==> src/rtl/pipeline_hazard_ctrl.sv <==
// Hazard/sequencing control for the three-stage fetch/execute/writeback pipeline:
// RAW forwarding selects, load-use stalls, taken-branch flushes and debug event counters.
module pipeline_hazard_ctrl #(
  parameter int unsigned REG_BITS     = 5,
  parameter int unsigned ZERO_REG     = 31,
  parameter int unsigned STALL_CYCLES = 1,
  parameter int unsigned FLUSH_CYCLES = 2,
  parameter int unsigned CNT_W        = 16
) (
  input  logic                clk,
  input  logic                Reset,
  input  logic                ex_valid,
  input  logic [REG_BITS-1:0] ex_rs1,
  input  logic [REG_BITS-1:0] ex_rs2,
  input  logic                ex_use_rs1,
  input  logic                ex_use_rs2,
  input  logic                wb_valid,
  input  logic [REG_BITS-1:0] wb_rd,
  input  logic                wb_regwrite,
  input  logic                wb_is_load,
  input  logic                wb_br_taken,
  output logic                pc_hold,
  output logic                pc_load,
  output logic                ex_hold,
  output logic                ex_bubble,
  output logic                wb_bubble,
  output logic                fwd_a,
  output logic                fwd_b,
  output logic                busy,
  output logic [CNT_W-1:0]    stall_count,
  output logic [CNT_W-1:0]    flush_count
);

  localparam int unsigned MaxCyc  = (STALL_CYCLES > FLUSH_CYCLES) ? STALL_CYCLES : FLUSH_CYCLES;
  localparam int unsigned CntBits = (MaxCyc > 1) ? $clog2(MaxCyc) : 1;

  localparam logic [CntBits-1:0] StallInit = CntBits'(STALL_CYCLES - 1);
  localparam logic [CntBits-1:0] FlushInit = CntBits'(FLUSH_CYCLES - 1);

  localparam logic [1:0] StRun   = 2'd0;
  localparam logic [1:0] StStall = 2'd1;
  localparam logic [1:0] StFlush = 2'd2;

  logic [1:0]         state_q, state_d;
  logic [CntBits-1:0] cnt_q, cnt_d;
  logic [CNT_W-1:0]   stall_cnt_q, stall_cnt_d;
  logic [CNT_W-1:0]   flush_cnt_q, flush_cnt_d;

  logic wb_w, hit_a, hit_b, ld_haz;

  assign wb_w   = wb_valid & wb_regwrite & (wb_rd != REG_BITS'(ZERO_REG));
  assign hit_a  = ex_valid & ex_use_rs1 & wb_w & (ex_rs1 == wb_rd);
  assign hit_b  = ex_valid & ex_use_rs2 & wb_w & (ex_rs2 == wb_rd);
  assign ld_haz = (hit_a | hit_b) & wb_is_load;

  assign busy        = (state_q != StRun);
  assign stall_count = stall_cnt_q;
  assign flush_count = flush_cnt_q;

  always_comb begin
    state_d     = state_q;
    cnt_d       = cnt_q;
    stall_cnt_d = stall_cnt_q;
    flush_cnt_d = flush_cnt_q;
    pc_hold     = 1'b0;
    pc_load     = 1'b0;
    ex_hold     = 1'b0;
    ex_bubble   = 1'b0;
    wb_bubble   = 1'b0;
    fwd_a       = 1'b0;
    fwd_b       = 1'b0;

    case (state_q)
      StRun: begin
        if (wb_br_taken) begin
          pc_load     = 1'b1;
          ex_bubble   = 1'b1;
          wb_bubble   = 1'b1;
          flush_cnt_d = (flush_cnt_q == '1) ? flush_cnt_q : flush_cnt_q + CNT_W'(1);
          cnt_d       = FlushInit;
          if (FLUSH_CYCLES > 1) state_d = StFlush;
        end else if (ld_haz) begin
          pc_hold     = 1'b1;
          ex_hold     = 1'b1;
          wb_bubble   = 1'b1;
          stall_cnt_d = (stall_cnt_q == '1) ? stall_cnt_q : stall_cnt_q + CNT_W'(1);
          cnt_d       = StallInit;
          if (STALL_CYCLES > 1) state_d = StStall;
        end else begin
          fwd_a = hit_a;
          fwd_b = hit_b;
        end
      end
      StStall: begin
        // The detecting RUN cycle is the first held cycle; cnt counts the rest.
        pc_hold   = 1'b1;
        ex_hold   = 1'b1;
        wb_bubble = 1'b1;
        if (cnt_q <= CntBits'(1)) begin
          state_d = StRun;
          cnt_d   = '0;
        end else begin
          cnt_d = cnt_q - CntBits'(1);
        end
      end
      StFlush: begin
        ex_bubble = 1'b1;
        if (cnt_q <= CntBits'(1)) begin
          state_d = StRun;
          cnt_d   = '0;
        end else begin
          cnt_d = cnt_q - CntBits'(1);
        end
      end
      default: begin
        state_d = StRun;
        cnt_d   = '0;
      end
    endcase

    if (!Reset) begin
      pc_hold   = 1'b0;
      pc_load   = 1'b0;
      ex_hold   = 1'b0;
      ex_bubble = 1'b0;
      wb_bubble = 1'b0;
      fwd_a     = 1'b0;
      fwd_b     = 1'b0;
    end
  end

  always_ff @(posedge clk) begin
    if (!Reset) begin
      state_q     <= StRun;
      cnt_q       <= '0;
      stall_cnt_q <= '0;
      flush_cnt_q <= '0;
    end else begin
      state_q     <= state_d;
      cnt_q       <= cnt_d;
      stall_cnt_q <= stall_cnt_d;
      flush_cnt_q <= flush_cnt_d;
    end
  end

endmodule

==> config.mk <==
export PLATFORM = asap7
export DESIGN_NAME = pipeline_hazard_ctrl
export DESIGN_NICKNAME = d
export VERILOG_FILES = /design/src/rtl/pipeline_hazard_ctrl.sv
export SDC_FILE = /design/constraint.sdc
export NUM_CORES = 1
export LEC_CHECK = 0
export CAP_MARGIN = 25
export CORE_MARGIN = 2
export CORE_UTILIZATION = 60
export CORNER = BC
export CTS_CLUSTER_DIAMETER = 30
export DETAILED_ROUTE_END_ITERATION = 16
export DONT_BUFFER_PORTS = 1
export GPL_TIMING_DRIVEN = 0
export PLACE_DENSITY = 0.78
export SETUP_SLACK_MARGIN = 40.0
export SYNTH_ARGS = -nofsm -noshare
export SYNTH_HDL_FRONTEND = slang
export SYNTH_SLANG_ARGS = --single-unit
==> constraint.sdc <==
# times in ps, capacitances in fF
create_clock -name clk -period 380 [get_ports clk]
set_input_delay 57 -clock clk [delete_from_list [all_inputs] [get_ports clk]]
set_output_delay 57 -clock clk [all_outputs]
set_load 0.5 [all_outputs]
==> impl_metrics.json, run 1 <==
{
  "status": "complete, no violations",
  "rr_startpoint": "stall_count[0]",
  "p_per_area_nw_per_um2": 8327,
  "cp_common_cell": "BUFx6f",
  "synth_area_per_cell_um2": 0.1207,
  "yosys_warnings": 1,
  "ant_nets": 0,
  "clock_path_buffers": 2,
  "seq_area_frac_synth_pct": 34.21,
  "vias": 2098,
  "maxSlewViolCount": 0,
  "ys_ff_latch": 33,
  "track_usage_pct": 6.115,
  "synth_comb_area_leader": "simple AND/OR/NAND/NOR gates",
  "drive_above_1_share_pct": 28.22,
  "port_buffers": 0,
  "dr.pass1.iters": 4,
  "grt_start_max_net_pins": 11,
  "fin_util_pct": 69.57,
  "initial_core_util_pct": 64.30,
  "timing.final.crit_period_ps": 252.5,
  "fillCellCount": 257,
  "cts_setup_buffers": 0,
  "r2r_setup_slack_ps": 127,
  "setup_viol": 0,
  "gp_congestion": 0.5681,
  "antenna_cells": 0,
  "cp_max_fo": 10,
  "syn_nets": 257,
  "path_clk_slew_ps": 24,
  "seq_area_um2": 9.623,
  "core_area_um2": 43.74,
  "place_ws_ps": 130.1,
  "tightest_slew_ps": 47.83,
  "cts_tree": "built",
  "cp.arrival_ps": 283,
  "nets": 264,
  "fin_cells": 289,
  "synth_xor_area_share_pct": 6.843,
  "slowest_delay_ps": 52,
  "ys_types": 29,
  "routedWlPerCell_um": 2.121,
  "postCtsHoldBufs": 0,
  "cts.sinks": 33,
  "synth-adder-area-share_pct": 0,
  "rows": 24,
  "worst_setup_path_start_kind": "flip-flop",
  "grt_pass1_wl_um": 935,
  "syn_inst": 233,
  "drc": 0,
  "fin_tns_setup_ps": 0,
  "dpl_cell_area_um2": 29.52,
  "cts_resized": 0,
  "worstSkewPairLatency_ps": 38,
  "fmax_mhz": 3960,
  "end_kind": "flip-flop",
  "cp.required_ps": 410,
  "syn_area_um2": 28.13,
  "stdcell_area_um2": 30.43,
  "critPathLaunch": "stall_count[0]",
  "timing.final.ws_setup_ps": 127.5,
  "overflow": 0,
  "rsz0062_at_grt": "no",
  "reg2reg_depth": 9,
  "die_y_um": 10.85,
  "multiInputGateArea_um2": 15.62,
  "fin_hold_ws_ps": 13.72,
  "cts_buffers": 5,
  "die_area_um2": 117.6,
  "synth_compound_area_share_pct": 14.98,
  "min_to": "state_q[1]",
  "period_share_pct": 66.46,
  "leakagePower_nw": 19.45,
  "wl_um": 613,
  "yosys.area_share.simple_pct": 33.70,
  "rr_endpoint": "stall_count[10]",
  "ioPinCount": 64,
  "report.final.hold_viol_count": 0,
  "hp-class": "input pin to flip-flop",
  "hold_path_depth": 1,
  "chipWidth_um": 10.85,
  "irDropWorstVdd_mv": 2.423,
  "cp_slowest_cell": "DFFHQNx1",
  "via_per_inst": 7.260,
  "finalPower_uw": 253.4,
  "min_from": "wb_br_taken",
  "path_cells": "OR4x1, OR2x2, BUFx6f, OR3x1, OA211x2, BUFx6f, BUFx12f, NAND3x2, AND3x2",
  "area_growth_pct": 8.190,
  "fin_skew_ps": 3.531,
  "worstSetupPathType": "flip-flop to flip-flop",
  "cts_root_buffer": "BUFx2",
  "max_slew_margin_pct": 85.05,
  "drtIter0Drc": 64,
  "cap_violations": 0,
  "htreeDepth": 2,
  "grt_pass1_vias": 1950,
  "dp_cells": 281,
  "dp_hpwl_um": 494.2
}
## cell type report
cell class	instances	area share, %
Tap cell	48	4.600
Clock buffer	8	2.971
Sequential cell	33	31.62
Buffer	10	3.594
Multi-Input combinational cell	149	51.32
Inverter	41	5.894
## per-layer routing
metal / track usage, % / part of all wire, % / routed length (um) / up-vias
M2: 10.58 / 31 / 191 / 1082
M5: 2.455 / 6.5 / 40 / 0
M1: - / - / - / 801
M6: 0 / 0 / 0 / 0
M3: 12.38 / 48 / 293 / 170
M4: 4.482 / 14 / 88 / 45
M7: 0 / 0 / 0 / -
## layout by cell type, fill, tap and decap left out, drive strengths merged, types with 2 or more instances in the layout
cell,netlist,final
AND2,16,16
AND3,22,22
AND5,5,5
AO21,11,11
BUF,10,18
DFFHQN,33,33
INV,41,41
NAND2,13,13
NAND3,2,2
NOR2,7,7
OA21,3,3
OA211,10,10
OAI21,10,10
OR2,6,6
OR3,11,11
OR4,10,10
OR5,5,5
XNOR2,12,12
## logic make-up (layout without fill, tap and decap cells)
| kind of cell | after synthesis | after routing |
|---|---|---|
| buf+inv | 51 | 59 |
| compound gates | 38 | 38 |
| flops | 33 | 33 |
| simple gates | 99 | 99 |
| xor+xnor | 12 | 12 |
## worst max-delay path, delay by kind of cell, from the launching register on
kind	cells	cell delay (ps)
AOI/OAI and AO/OA	1	29
DFF	1	52
buffers and inverters	3	47
and+or+nand+nor	5	112
## report_power, final
| group | total [mW] | switching, mW | internal (mW) |
|---|---|---|---|
| Clock | 0.102 | 0.0456 | 0.0564 |
| Combinational | 0.0194 | 0.00952 | 0.00986 |
| Sequential | 0.132 | 0.00107 | 0.131 |
## synth_stat cells
master | instances | share of area (%)
OR3x1 | 11 | 3.4
OR4x1 | 10 | 3.6
AND5x1 | 5 | 2.1
OA211x2 | 10 | 4.1
OA21x2 | 3 | 1.1
NAND3x2 | 1 | 1.0
AO21x1 | 11 | 3.4
NOR2x1 | 7 | 2.2
NAND3x1 | 1 | 0.57
AOI211x1 | 1 | 0.62
AOI21x1 | 1 | 0.41
AND2x2 | 16 | 5.0
AND3x1 | 21 | 6.5
DFFHQNx1 | 33 | 34
NOR3x1 | 1 | 0.57
AND3x2 | 1 | 0.36
BUFx12f | 1 | 0.93
AOI22x1 | 1 | 0.52
OR5x1 | 5 | 2.1
BUFx2 | 5 | 1.3
XNOR2x2 | 12 | 6.8
OA222x2 | 1 | 0.62
OAI21x1 | 10 | 4.1
INVx1 | 41 | 6.4
BUFx6f | 2 | 1.0
BUFx3 | 2 | 0.62
AND4x1 | 1 | 0.36
OR2x2 | 6 | 1.9
NAND2x1 | 13 | 4.0
## flip-flops by register name, indices dropped and copies added, names as in the netlist
name and count:
stall_count 16, state_q 1, flush_count 16
## worst max path at each step
stage                      end  depth (start not counted)
6_report       stall_count[10]                          9
5_1_grt        stall_count[10]                          9
4_1_cts        stall_count[10]                          9
3_5_place_dp   stall_count[10]                          9
3_3_place_gp   stall_count[10]                          9
2_1_floorplan  stall_count[10]                          9
No activity file was read; power rests on OpenSTA's default activity.
==> inputs of run 2 (changes only) <==
--- a/config.mk
+++ b/config.mk
@@ -5,9 +5,10 @@
 export SDC_FILE = /design/constraint.sdc
 export NUM_CORES = 1
 export LEC_CHECK = 0
+export ABC_AREA = 1
 export CAP_MARGIN = 25
 export CORE_MARGIN = 2
-export CORE_UTILIZATION = 60
+export CORE_UTILIZATION = 57
 export CORNER = BC
 export CTS_CLUSTER_DIAMETER = 30
 export DETAILED_ROUTE_END_ITERATION = 16
==> constraint.sdc (replaced) <==
# times in ps, capacitances in fF
create_clock -name clk -period 220 [get_ports clk]
set_input_delay 33 -clock clk [delete_from_list [all_inputs] [get_ports clk]]
set_output_delay 33 -clock clk [all_outputs]
set_load 0.5 [all_outputs]
==> run 2 against run 1 <==
Effect of this change: sequential share of layout area down 10 points; setup slack worse by 110 ps; clock skew rose by 0.11 ps; hold slack got worse by 7.4 ps; sequential power increased by 73%; count of clock-buffer cells in the layout fell by 2; largest power group unchanged; global-route usage about the same; final cell count grew 43%; non-clock buffer count up 42; combinational power grew to 3.6 times the previous value; power rose by 72%.
==> impl_metrics.json, run 2 <==
{
  "status": "complete, no violations",
  "clock_path_buffers": 2,
  "max_slew_margin_pct": 83.48,
  "end_kind": "flip-flop",
  "initial_core_util_pct": 59.77,
  "via_per_inst": 6.245,
  "rr_startpoint": "stall_count[2]",
  "timing.final.crit_period_ps": 206.0,
  "setup_viol": 0,
  "grt_pass1_vias": 2494,
  "path_cells": "INVx2, NAND3x2, NOR3x2, NAND3x2, INVx2, NAND2x2, NOR2x2, NOR2x2, BUFx6f, NAND2x2, AOI21x1",
  "ys_types": 33,
  "leakagePower_nw": 32.05,
  "yosysMostFrequentCell": "INVx1",
  "cts_root_buffer": "BUFx2",
  "seq_area_frac_synth_pct": 25.38,
  "cts_buffers": 5,
  "min_from": "Reset",
  "async_reset_ff_share_pct": 0,
  "dpl_cell_area_um2": 39.72,
  "busiest_layer": "M3",
  "yosys_warnings": 1,
  "syn_inst": 307,
  "report.final.hold_viol_count": 0,
  "ys_ff_latch": 33,
  "globalRoutem2Util_pct": 11.26,
  "wl_m2_um": 254,
  "worstSetupPathType": "flip-flop to flip-flop",
  "fin_skew_ps": 3.638,
  "period_share_pct": 93.64,
  "p_per_area_nw_per_um2": 9578,
  "worstSkewPairLatency_ps": 38,
  "cp_max_fo": 5,
  "syn_nets": 331,
  "nets": 379,
  "maxSlewViolCount": 0,
  "yosys.area.top_type_share_pct": 25.38,
  "drc": 0,
  "rsz0062_at_grt": "yes",
  "dp_hpwl_um": 567.5,
  "wl_um": 743,
  "overflow": 0,
  "die_area_um2": 147.7,
  "cts.sinks": 33,
  "gp_congestion": 0.5513,
  "final_cell_mix": "37 x INVx1, 32 x DFFHQNx1, 31 x BUFx3, 30 x AOI21x1",
  "critPathLaunch": "stall_count[2]",
  "die_y_um": 12.16,
  "use_m4_pct": 5.045,
  "route.m3.wl_um": 350,
  "use_m3_pct": 12.20,
  "area_growth_pct": 20.08,
  "grt_start_max_net_pins": 11,
  "grt_pass1_wl_um": 1188,
  "cp_slowest_cell": "DFFHQNx1",
  "hp-class": "input pin to flip-flop",
  "synth_commonest_cells": "41 x INVx1, 36 x NAND2x1, 33 x DFFHQNx1",
  "dr.pass1.iters": 2,
  "core_area_um2": 63.42,
  "cp.arrival_ps": 233,
  "ant_nets": 0,
  "cp.required_ps": 247,
  "rows": 29,
  "vias": 2573,
  "track_usage_pct": 6.131,
  "slowest_delay_ps": 46,
  "syn_area_um2": 37.91,
  "chipWidth_um": 12.16,
  "antenna_cells": 0,
  "synthFlopType": "DFFHQNx1",
  "fin_tns_setup_ps": 0,
  "ioPinCount": 64,
  "irDropWorstVdd_mv": 3.042,
  "drtIter0Drc": 28,
  "synth_area_per_cell_um2": 0.1235,
  "tightest_slew_ps": 52.87,
  "drive_above_1_share_pct": 41.53,
  "m4WireLength_um": 113,
  "cap_violations": 0,
  "synth_top_area_cell": "DFFHQNx1",
  "routedWlPerCell_um": 1.803,
  "final_common_cell": "INVx1",
  "path_clk_slew_ps": 23,
  "stdcell_area_um2": 45.52,
  "synth.top_cells.by_area": "DFFHQNx1 25%, AOI21x1 9.2%, XOR2x2 8.5%",
  "worst_setup_path_start_kind": "flip-flop",
  "fmax_mhz": 4854,
  "cts_tree": "built",
  "port_buffers": 0,
  "htreeDepth": 2
}
-- run 2: critical path: cells and delay by family, from the launching register on --
family | cells | cell delay [ps]
buffers and inverters | 3 | 45
AOI/OAI and AO/OA | 1 | 8
DFF | 1 | 46
and+or+nand+nor | 7 | 93
-- run 2: final timing paths --
path         slack [ps]              end  cells after the start
min                   6  flush_count[15]                      2
max reg2reg          14   stall_count[5]                     11
min reg2reg          38   flush_count[7]                      1
max                  14   stall_count[5]                     11
-- run 2: repair_timing --
| item | CTS | global route |
|---|---|---|
| resized for setup | 22 | 9 |
| pin swaps | 32 | 20 |
| hold endpoints to repair | 1 | 0 |
| hold buffers | 1 | 0 |
| endpoints found under the setup margin | 33 | 35 |
| cloned | 1 | 0 |
| setup buffers | 30 | 9 |
-- run 2: area by class of cell --
class,instances,area [um^2]
buffer,11,1.341
tap,58,1.691
inverter,52,2.610
timing repair buffer,41,4.097
multi-input combinational,211,25.54
sequential,33,9.637
clock buffer,6,0.5978
fill,347,17.90
-- run 2: kinds of logic (layout without fill, tap and decap cells) --
logic type | Yosys count | in the layout | synth area share (%)
buf+inv | 63 | 110 | 9.654
simple gates | 118 | 118 | 33.54
compound gates | 69 | 69 | 21.23
xor+xnor | 24 | 24 | 10.19
flops | 33 | 33 | 25.38
-- run 2: routing by layer --
layer	vias to the layer above	share of wire, %
M1	1052	-
M3	129	47
M5	0	3.4
M7	-	0
M2	1360	34
M4	32	15
M6	0	0
-- run 2: power by group --
group / switching, mW / total (mW) / internal, mW
registers: 0.00202 / 0.229 / 0.227
clock network: 0.0764 / 0.138 / 0.0613
logic: 0.0373 / 0.0694 / 0.0321
total: 0.116 / 0.436 / 0.320
-- run 2: per-stage QoR --
| stage | cells | setup slack (ps) | power (mW) | util [%] | hold WS (ps) |
|---|---|---|---|---|---|
| floorplan | 307 | -1.269 | 0.2885 | - | 35.16 |
| global placement | 365 | -18.63 | 0.2927 | 62.62 | 36.09 |
| detailed placement | 365 | -18.97 | 0.2929 | 62.62 | 36.51 |
| CTS | 403 | 12.13 | 0.4346 | 69.68 | 5.209 |
| global route | 412 | 3.186 | 0.4467 | 71.77 | 4.238 |
| finish | 412 | 13.99 | 0.4360 | 71.77 | 6.340 |
==> inputs of run 3 (changes only) <==
--- a/config.mk
+++ b/config.mk
@@ -8,13 +8,14 @@
 export ABC_AREA = 1
 export CAP_MARGIN = 25
 export CORE_MARGIN = 2
-export CORE_UTILIZATION = 57
+export CORE_UTILIZATION = 59
 export CORNER = BC
+export CTS_BUF_LIST = BUFx8_ASAP7_75t_R
 export CTS_CLUSTER_DIAMETER = 30
 export DETAILED_ROUTE_END_ITERATION = 16
 export DONT_BUFFER_PORTS = 1
 export GPL_TIMING_DRIVEN = 0
-export PLACE_DENSITY = 0.78
+export PLACE_DENSITY = 0.8
 export SETUP_SLACK_MARGIN = 40.0
 export SYNTH_ARGS = -nofsm -noshare
 export SYNTH_HDL_FRONTEND = slang
==> run 3 against run 2 <==
Effect of this change: flip-flop and latch count is the same; largest power group unchanged; global-route usage is essentially flat; power grew 15%; routed wire length grew 1.3%; sequential share of layout area is essentially flat; critical path depth grew 1; non-clock buffer count shrank 3; combinational power shrank 5.3%; count of clock-buffer cells in the layout is the same; clock power grew 50%; register-to-register slack lost 4 ps.
==> impl_metrics.json, run 3 (synthesized netlist as in run 2, its figures left out) <==
{
  "reg2reg_depth": 12,
  "rows": 29,
  "gp_congestion": 0.5389,
  "irDropWorstVdd_mv": 3.722,
  "fin_util_pct": 73.26,
  "cp_num_buf_inv": 3,
  "nets": 376,
  "die_y_um": 12.02,
  "cp_max_fo": 5,
  "die_area_um2": 144.4,
  "route.m3.wl_um": 359,
  "report.final.hold_viol_count": 0,
  "ant_nets": 0,
  "ioPinCount": 64,
  "initial_core_util_pct": 60.99,
  "maxSlewViolCount": 0,
  "cts_tree": "built",
  "path_delay_family": "simple AND/OR/NAND/NOR gates",
  "cts_buffers": 5,
  "vias": 2585,
  "worstSkewPairLatency_ps": 36,
  "cp.depth": 12,
  "final_cell_mix": "35 x INVx1, 32 x DFFHQNx1, 31 x BUFx3, 30 x AOI21x1",
  "clock_path_buffers": 2,
  "track_usage_pct": 6.168,
  "max_slew_margin_pct": 84.60,
  "fmax_mhz": 4759,
  "area_growth_pct": 20.12,
  "fin_hold_ws_ps": 10.50,
  "path_cells": "BUFx6f, NOR2x2, NAND3x2, NOR3x2, NAND3x2, INVx2, NAND2x2, NOR2x2, NOR2x2, BUFx6f, NAND2x2, AOI21x1",
  "grt_pass1_vias": 2480,
  "hp-class": "input pin to flip-flop",
  "hold_path_depth": 2,
  "grt_start_max_net_pins": 11,
  "wl_um": 753,
  "fin_skew_ps": 1.585,
  "timing.final.crit_period_ps": 210.1,
  "htreeDepth": 2,
  "cp.required_ps": 244,
  "cp_common_cell": "NOR2x2",
  "rsz0062_at_grt": "yes",
  "worstSetupPathType": "flip-flop to flip-flop",
  "cts_root_buffer": "BUFx8",
  "port_buffers": 0,
  "worst_setup_path_start_kind": "flip-flop",
  "end_kind": "flip-flop",
  "antenna_cells": 0,
  "cp_slowest_cell": "DFFHQNx1",
  "setup_viol": 0,
  "dr.pass1.iters": 2,
  "stdcell_area_um2": 45.53,
  "core_area_um2": 62.15,
  "drive_above_1_share_pct": 42.05,
  "via_per_inst": 6.305,
  "drtIter0Drc": 31,
  "wl_m2_um": 244,
  "cap_violations": 0,
  "chipWidth_um": 12.02,
  "overflow": 0,
  "leakagePower_nw": 31.98,
  "final_common_cell": "INVx1",
  "routedWlPerCell_um": 1.837,
  "period_share_pct": 95.51,
  "dpl_cell_area_um2": 39.72,
  "dp_hpwl_um": 564.9,
  "p_per_area_nw_per_um2": 11060,
  "path_clk_slew_ps": 11,
  "slowest_delay_ps": 39,
  "cp.arrival_ps": 234,
  "status": "complete, no violations",
  "place_ws_ps": -19.40,
  "tightest_slew_ps": 49.28,
  "timing.final.ws_setup_ps": 9.877,
  "grt_pass1_wl_um": 1178,
  "drc": 0,
  "cts.sinks": 33,
  "m4WireLength_um": 125
}
==> run 3: report_power, final <==
part / switching, mW / total [mW] / internal [mW]
clock: 0.0826 / 0.207 / 0.124
combinational: 0.0363 / 0.0657 / 0.0293
sequential: 0.00183 / 0.231 / 0.229
==> run 3: worst paths after layout <==
kind	startpoint	endpoint	slack, ps
setup / recovery	stall_count[0]	stall_count[7]	10
hold / removal	Reset	flush_count[15]	11
setup reg to reg	stall_count[0]	stall_count[7]	10
hold reg to reg	flush_count[7]	flush_count[7]	37
==> run 3: cell type report <==
cell class | count | area, um^2
timing repair buffer | 38 | 3.718
buffer | 11 | 1.166
inverter | 52 | 2.654
tap | 58 | 1.691
multi-input combinational | 211 | 25.57
clock inverter | 1 | 0.04374
fill | 326 | 16.62
clock buffer | 6 | 1.050
sequential | 33 | 9.637
==> run 3: per-layer routing <==
layer / up-vias / part of all wire (%) / track usage, %
M4: 29 / 17 / 5.397
M5: 0 / 3.2 / 1.801
M6: 0 / 0 / 0
M2: 1373 / 32 / 11.12
M3: 137 / 48 / 11.98
M1: 1046 / - / -
M7: - / 0 / 0
==> run 3: through the flow <==
step                      setup TNS [ps]  std cells  power, mW
after floorplan                   -8.464        307     0.2885
after global placement            -264.5        365     0.2925
after detailed placement          -286.4        365     0.2931
after CTS                              0        403     0.5025
after global routing                   0        410     0.5143
final                                  0        410     0.5035
==> run 3: repair_timing <==
| action | CTS | global route |
|---|---|---|
| resized for setup | 18 | 14 |
| gates cloned | 1 | 0 |
| hold endpoints to repair | 1 | 0 |
| setup buffers | 29 | 7 |
| pin swaps | 27 | 24 |
| hold buffers | 1 | 0 |
| setup endpoints to repair | 33 | 36 |
